`src/rtl/if_fetch_unit_pkg.sv`:
```
// Shared definitions for the instruction fetch stage: exception bit
// positions carried with each fetch-queue entry, the default reset PC,
// and the fetch run/halt state.
package if_fetch_unit_pkg;

    localparam int unsigned IF_EXCP_MISAL  = 0;
    localparam int unsigned IF_EXCP_ACCESS = 1;
    localparam int unsigned IF_EXCP_W      = 2;

    localparam logic [63:0] IF_PC_START = 64'h8000_0000;

    typedef enum logic {
        FETCH_RUN  = 1'b0,
        FETCH_HALT = 1'b1
    } fetch_state_e;

endpackage

```
`src/rtl/if_sync_fifo.sv`:
```
// Synchronous FIFO with asynchronous reset and a synchronous flush.
// A push into a full FIFO is accepted when a pop happens in the same cycle.
// The read port shows the head entry, or zero when empty.
module if_sync_fifo #(
    parameter int unsigned WIDTH = 8,
    parameter int unsigned DEPTH = 4,
    localparam int unsigned CW = $clog2(DEPTH) + 1
) (
    input  logic             clk,
    input  logic             rst,
    input  logic             flush_i,
    input  logic             push_i,
    input  logic [WIDTH-1:0] din_i,
    input  logic             pop_i,
    output logic [WIDTH-1:0] dout_o,
    output logic [CW-1:0]    count_o
);

    localparam int unsigned PW = (DEPTH > 1) ? $clog2(DEPTH) : 1;

    logic [WIDTH-1:0] mem_q [DEPTH];
    logic [PW-1:0]    wr_q, wr_d, rd_q, rd_d;
    logic [CW-1:0]    cnt_q, cnt_d;
    logic             empty, full, do_push, do_pop;

    assign empty   = (cnt_q == '0);
    assign full    = (cnt_q == CW'(DEPTH));
    assign do_pop  = pop_i && !empty && !flush_i;
    assign do_push = push_i && (!full || do_pop) && !flush_i;
    assign dout_o  = empty ? '0 : mem_q[rd_q];
    assign count_o = cnt_q;

    function automatic logic [PW-1:0] ptr_inc(input logic [PW-1:0] p);
        return (p == PW'(DEPTH - 1)) ? '0 : p + PW'(1);
    endfunction

    // Next pointer and occupancy; flush wins over push and pop.
    always_comb begin
        wr_d  = wr_q;
        rd_d  = rd_q;
        cnt_d = cnt_q;
        if (flush_i) begin
            wr_d  = '0;
            rd_d  = '0;
            cnt_d = '0;
        end else begin
            if (do_push) wr_d = ptr_inc(wr_q);
            if (do_pop)  rd_d = ptr_inc(rd_q);
            if (do_push && !do_pop)      cnt_d = cnt_q + CW'(1);
            else if (!do_push && do_pop) cnt_d = cnt_q - CW'(1);
        end
    end

    // Pointer, count and storage registers; storage is cleared on reset.
    always_ff @(posedge clk or posedge rst) begin
        if (rst) begin
            wr_q  <= '0;
            rd_q  <= '0;
            cnt_q <= '0;
            for (int unsigned i = 0; i < DEPTH; i++) mem_q[i] <= '0;
        end else begin
            wr_q  <= wr_d;
            rd_q  <= rd_d;
            cnt_q <= cnt_d;
            if (do_push) mem_q[wr_q] <= din_i;
        end
    end

endmodule

```
`src/rtl/if_fetch_unit.sv`:
```
// Instruction fetch stage: PC generation, pipelined memory requests with a
// reserved fetch-queue slot per request, in-order response matching through
// a PC FIFO, and redirect handling that drops stale in-flight responses.
module if_fetch_unit
    import if_fetch_unit_pkg::*;
#(
    parameter int unsigned     XLEN      = 64,
    parameter int unsigned     INST_W    = 32,
    parameter logic [XLEN-1:0] PC_START  = XLEN'(IF_PC_START),
    parameter int unsigned     FQ_DEPTH  = 4,
    parameter int unsigned     MAX_OUTST = 2
) (
    input  logic                 clk,
    input  logic                 rst,
    input  logic                 excp_jmp_ena,
    input  logic [XLEN-1:0]      excp_pc,
    input  logic                 bj_ena,
    input  logic [XLEN-1:0]      new_pc,
    output logic                 imem_req_valid,
    input  logic                 imem_req_ready,
    output logic [XLEN-1:0]      imem_req_addr,
    input  logic                 imem_rsp_valid,
    input  logic [INST_W-1:0]    imem_rsp_data,
    input  logic                 imem_rsp_err,
    output logic                 inst_valid,
    input  logic                 inst_ready,
    output logic [XLEN-1:0]      inst_pc,
    output logic [INST_W-1:0]    inst,
    output logic [IF_EXCP_W-1:0] if_excp
);

    localparam int unsigned OW = $clog2(MAX_OUTST) + 1;
    localparam int unsigned CW = $clog2(FQ_DEPTH) + 1;
    localparam int unsigned EW = XLEN + INST_W + IF_EXCP_W;

    logic [XLEN-1:0]      pc_q, pc_d;
    logic [OW-1:0]        outst_q, outst_d, drop_q, drop_d;
    fetch_state_e         state_q, state_d;

    logic                 redirect, pc_misal, slot_free, outst_free;
    logic [XLEN-1:0]      target, fifo_pc;
    logic                 req_fire, rsp_fire, rsp_push, misal_push;
    logic                 fq_push, fq_pop;
    logic [EW-1:0]        fq_din, fq_dout;
    logic [CW-1:0]        fq_count;
    logic [OW-1:0]        pcq_count;
    logic [IF_EXCP_W-1:0] rsp_excp, misal_excp;

    assign redirect   = excp_jmp_ena | bj_ena;
    assign target     = excp_jmp_ena ? excp_pc : new_pc;
    assign pc_misal   = (pc_q[1:0] != 2'b00);
    assign slot_free  = (32'(fq_count) + 32'(outst_q)) < FQ_DEPTH;
    assign outst_free = 32'(outst_q) < MAX_OUTST;

    assign imem_req_valid = !rst && !redirect && (state_q == FETCH_RUN) &&
                            !pc_misal && outst_free && slot_free;
    assign imem_req_addr  = pc_q;
    assign req_fire       = imem_req_valid && imem_req_ready;
    assign rsp_fire       = imem_rsp_valid;

    // A response is kept only when nothing is left to drop and no redirect
    // is flushing the queue in the same cycle.
    assign rsp_push   = rsp_fire && (drop_q == '0) && !redirect;
    assign misal_push = !redirect && (state_q == FETCH_RUN) && pc_misal &&
                        slot_free && !rsp_push;

    assign fq_push = rsp_push || misal_push;
    assign fq_pop  = inst_valid && inst_ready && !redirect;

    // Exception vectors for the two entry sources.
    always_comb begin
        rsp_excp                   = '0;
        misal_excp                 = '0;
        rsp_excp[IF_EXCP_ACCESS]   = imem_rsp_err;
        misal_excp[IF_EXCP_MISAL]  = 1'b1;
        fq_din = rsp_push ? {fifo_pc, imem_rsp_data, rsp_excp}
                          : {pc_q, {INST_W{1'b0}}, misal_excp};
    end

    // PC, in-flight count and stale-response drop count.
    always_comb begin
        pc_d    = pc_q;
        outst_d = outst_q;
        drop_d  = drop_q;
        if (redirect)      pc_d = target;
        else if (req_fire) pc_d = pc_q + XLEN'(4);
        if (req_fire && !rsp_fire)                     outst_d = outst_q + OW'(1);
        else if (!req_fire && rsp_fire && outst_q != '0) outst_d = outst_q - OW'(1);
        if (redirect)                        drop_d = outst_d;
        else if (rsp_fire && drop_q != '0)   drop_d = drop_q - OW'(1);
    end

    // Run/halt: halt after a misaligned entry or a kept access fault.
    always_comb begin
        state_d = state_q;
        if (redirect)                                   state_d = FETCH_RUN;
        else if (misal_push)                            state_d = FETCH_HALT;
        else if (rsp_push && imem_rsp_err)              state_d = FETCH_HALT;
    end

    // State registers.
    always_ff @(posedge clk or posedge rst) begin
        if (rst) begin
            pc_q    <= PC_START;
            outst_q <= '0;
            drop_q  <= '0;
            state_q <= FETCH_RUN;
        end else begin
            pc_q    <= pc_d;
            outst_q <= outst_d;
            drop_q  <= drop_d;
            state_q <= state_d;
        end
    end

    if_sync_fifo #(
        .WIDTH (EW),
        .DEPTH (FQ_DEPTH)
    ) u_fetch_q (
        .clk     (clk),
        .rst     (rst),
        .flush_i (redirect),
        .push_i  (fq_push),
        .din_i   (fq_din),
        .pop_i   (fq_pop),
        .dout_o  (fq_dout),
        .count_o (fq_count)
    );

    if_sync_fifo #(
        .WIDTH (XLEN),
        .DEPTH (MAX_OUTST)
    ) u_pc_q (
        .clk     (clk),
        .rst     (rst),
        .flush_i (1'b0),
        .push_i  (req_fire),
        .din_i   (pc_q),
        .pop_i   (rsp_fire),
        .dout_o  (fifo_pc),
        .count_o (pcq_count)
    );

    assign inst_valid               = (fq_count != '0);
    assign {inst_pc, inst, if_excp} = fq_dout;

    a_rsp_has_outstanding: assert property (@(posedge clk) disable iff (rst)
        imem_rsp_valid |-> (outst_q != '0));
    a_pc_fifo_tracks_outst: assert property (@(posedge clk) disable iff (rst)
        pcq_count == outst_q);

endmodule

```
`config.mk`:
```
export PLATFORM = asap7
export DESIGN_NAME = if_fetch_unit
export DESIGN_NICKNAME = d
export VERILOG_FILES = /design/src/rtl/if_fetch_unit_pkg.sv /design/src/rtl/if_sync_fifo.sv /design/src/rtl/if_fetch_unit.sv
export SDC_FILE = /design/constraint.sdc
export NUM_CORES = 2
export LEC_CHECK = 0
export BUFFER_PORTS_ARGS = -buffer_cell BUFx2_ASAP7_75t_R
export CORE_MARGIN = 2
export CORE_UTILIZATION = 42
export CORNER = TC
export CTS_CLUSTER_SIZE = 25
export DETAILED_ROUTE_END_ITERATION = 12
export PLACE_DENSITY = 0.67
export SYNTH_ARGS = -nofsm -noshare
export SYNTH_HDL_FRONTEND = slang
export SYNTH_SLANG_ARGS = --single-unit
export TNS_END_PERCENT = 1
```
`constraint.sdc`:
```
# times in ps, capacitances in fF
create_clock -name clk -period 4320 [get_ports clk]
set_clock_uncertainty 10 [all_clocks]
set_input_delay 864 -clock clk [delete_from_list [all_inputs] [get_ports clk]]
set_output_delay 864 -clock clk [all_outputs]
set_load 1 [all_outputs]
```
==> summary.md <==
| Metric | Value |
|---|---|
| Status | `finished, final reports clean` |
| Pre-CTS WS | `2395 ps` |
| CP max stage cell | `AND5x1` |
| N_diodes | `0` |
| Clk sinks | `600` |
| Worst Setup EP | `imem_req_valid` |
| Grt total ovfl | `0` |
| DRC | `0` |
| Via/cell ratio | `roughly 7.6` |
| Hold buffer count at cts | `0` |
| CP Launch Point | `bj_ena` |
| Arrival @ worst endpoint | `between 1000 and 1500 ps` |
| P&R area growth vs syn | `11.9%` |
| Crit path largest cell delay | `65 ps` |
| Max_cap viols | `0` |
| Cell accounting for the most synthesized area | `DFFASRHQNx1` |
| Synth cell types | `39` |
| Worst-Margin Slew | `284 ps` |
| Launching element type of the critical path | `input pin` |
| Count leader, synth | `DFFASRHQNx1` |
| DRT antenna net count | `0` |
| WP depth | `5` |
| Share of layout cells above drive strength 1 | `0.352` |
| DPL Wire Length | `between 7000 and 8000 um` |
| Overall Global Routing Usage | `0.0943` |
| Placed cell count | `~4.6k` |
| Buffers plus inverters on the worst setup path | `2` |
| RSZ-0062 raised after global routing | `no` |
| Setup Fix Bufs, Post-CTS | `0` |
| Reg-to-Reg Start | `u_fetch_q.count_o[0]` |
| Achievable Freq | `519 MHz` |
| Yosys reg bits | `600` |
| Mapped cell area | `between 400 and 500 um2` |
| Core Area | `about 1100 um2` |
| Initial Utilization | `0.426` |
| FP Rows | `between 100 and 150` |
| Hold crit path type | `reg2reg` |
| Worst EP required | `around 3400 ps` |
| Fin cells | `roughly 4.6k` |
| PD cells | `871 nW/um2` |
| Final hold vios | `0` |
| Synth top area cells | `DFFASRHQNx1 (47%), OA21x2 (11%), NAND2x1 (8.6%)` |
| Sequential cell area fraction in the yosys report | `0.465` |
| Most used flip-flop cell after synthesis | `DFFASRHQNx1` |
| CP Capture Type | `output port` |
| First-pass GRT wire length | `17,500 um` |
| DP Area | `approximately 530 um2` |
| Final setup margin | `roughly 2400 ps` |
| Reg2Reg Depth | `7` |
| DRT Pass-1 Iters | `4` |
| Crit Path Class | `in2out` |
| Io pins | `approximately 330` |
| RePlAce Congestion | `about 0.55` |
| Largest net degree at the start of global routing | `130` |
| Avg WL per Cell | `~2.5 um` |
| Number of global-route vias before repair | `approximately 30k` |
| Most used cell, CP | `BUFx2` |
| Syn_area_per_cell | `0.137 um2` |
| CTS Buf Count | `35` |
| CTS max path bufs | `3` |
| Reg2reg end | `u_pc_q.mem_q[111]` |
| Top cells by count, synth | `DFFASRHQNx1 (600), OA21x2 (548), NAND2x1 (478)` |
| Post-CTS sizing | `0` |
| Latest clock arrival within the worst-skew pair | `between 90 and 100 ps` |
| Port-buffer cells | `331` |
| Die height | `approximately 38 um` |
| DIE AREA | `between 1000 and 1500 um2` |
| WL final | `~12,000 um` |
| Post-layout min period | `slightly below 2000 ps` |
| TritonCTS clock tree | `done` |
| Synth warnings | `1` |
| VDD IR max | `0.406 mV` |
| Fin nets | `between 4k and 5k` |
| Family with the most delay on the worst path | `simple AND/OR/NAND/NOR gates` |
| Die width | `38.1 um` |
| Final setup viols | `0` |
| Relative slew margins | `0.112` |
| Leakage | `412 nW` |
| CTS root buf | `BUFx8` |
| Htree depth | `2` |
| Via count | `about 35k` |
| R2r setup slk | `between 3000 and 4000 ps` |
| Final Cycle Share | `0.446` |
| Number of DRC markers in iteration 0 | `between 700 and 800` |
| Mapped Cells | `around 3.6k` |
| Final setup TNS | `0 ps` |
| Share of async-settable or async-resettable flops after synthesis | `1.00` |
| Fin area | `approximately 550 um2` |
| Fin. max-slew vios | `0` |
| Post-synth top area share | `0.465` |
| Reg clk slew, reported paths | `about 17 ps` |
| Cell chain of the critical path | `BUFx2 > NOR2x1 > AND5x1 > AND2x2 > BUFx2` |
| Max FO, Critical Path | `13` |
[layout make-up]
cell class	count	area (um2)
clock inverters	11	1.62
clock buffers	49	12.5
well taps	313	9.13
inverters	392	17.2
fillers	5892	601
repair buffers	372	28.9
multi-input cells	2300	224
flip-flops and latches	600	227
tie cells	600	26.2
[sequential cells by signal, summed over array words and instances, names as in the netlist]
signal,count
u_fetch_q.count_o,3
u_pc_q.rd_q,1
u_pc_q.count_o,2
u_pc_q.wr_q,1
u_fetch_q.rd_q,2
u_pc_q.mem_q,128
state_q,1
u_fetch_q.wr_q,2
outst_q,2
drop_q,2
imem_req_addr,64
u_fetch_q.mem_q,392
[routing by layer]
layer | track usage | vias up | wire (um)
M1 | - | 12641 | -
M6 | 0 | 0 | 0
M2 | 0.244 | 19957 | 4750
M3 | 0.176 | 2271 | 5310
M7 | 0 | - | 0
M4 | 0.0320 | 207 | 1500
M5 | 0.0115 | 0 | 223
[cells in the final DEF (no fill, tap or decap), drive strengths merged, types with 2 or more instances in the layout]
cell type,synthesis,routed
DFFASRHQN,600,600
TIEHI,1,600
OA21,548,548
NAND2,479,479
BUF,273,421
INV,392,401
AO21,345,345
OA211,220,220
NOR2,151,151
OR2,148,148
AND2,132,132
AND3,68,68
OR3,43,43
OR4,32,32
XNOR2,30,30
AO221,23,23
OAI21,17,17
AOI22,11,11
AOI21,9,9
OR5,7,7
AOI221,7,7
NAND3,6,6
AND4,5,5
OA22,5,5
AOI211,3,3
AND5,2,2
NOR3,2,2
CKINVDC,0,2
[cells by family after synthesis]
kind of cell / after synthesis / share of synthesized area
compound gates: 1194 / 0.253
simple gates: 1075 / 0.195
buf+inv: 665 / 0.0764
flops: 600 / 0.465
xor+xnor: 30 / 0.00987
fa+ha+maj: 1 / 0.000418
other cells: 1 / 0.0000895
[worst min-delay path by stage]
stage                      start  depth (start not counted)                end  slack, ps
3_5_place_dp   imem_req_addr[58]                          1  imem_req_addr[58]         51
3_3_place_gp   imem_req_addr[58]                          1  imem_req_addr[58]         50
2_1_floorplan  imem_req_addr[58]                          1  imem_req_addr[58]         48
6_report       imem_req_addr[58]                          1  imem_req_addr[58]         50
5_1_grt          u_pc_q.mem_q[1]                          1    u_pc_q.mem_q[1]         52
4_1_cts        imem_req_addr[58]                          1  imem_req_addr[58]         50
[through the flow]
| step | hold slack [ps] | power [mW] | util |
|---|---|---|---|
| 2_1_floorplan | 47.9 | 0.333 | - |
| 3_3_place_gp | 49.9 | 0.356 | 0.464 |
| 3_5_place_dp | 50.5 | 0.357 | 0.464 |
| 4_1_cts | 50.1 | 0.478 | 0.476 |
| 5_1_grt | 51.9 | 0.493 | 0.476 |
| 6_report | 50.4 | 0.476 | 0.476 |
[where the power goes]
part	switching, mW	internal, mW	leakage [nW]
Sequential	0.0261	0.173	103
Clock	0.0602	0.0617	20.8
Combinational	0.0718	0.0833	288
Power figures use the tool's default switching activity.
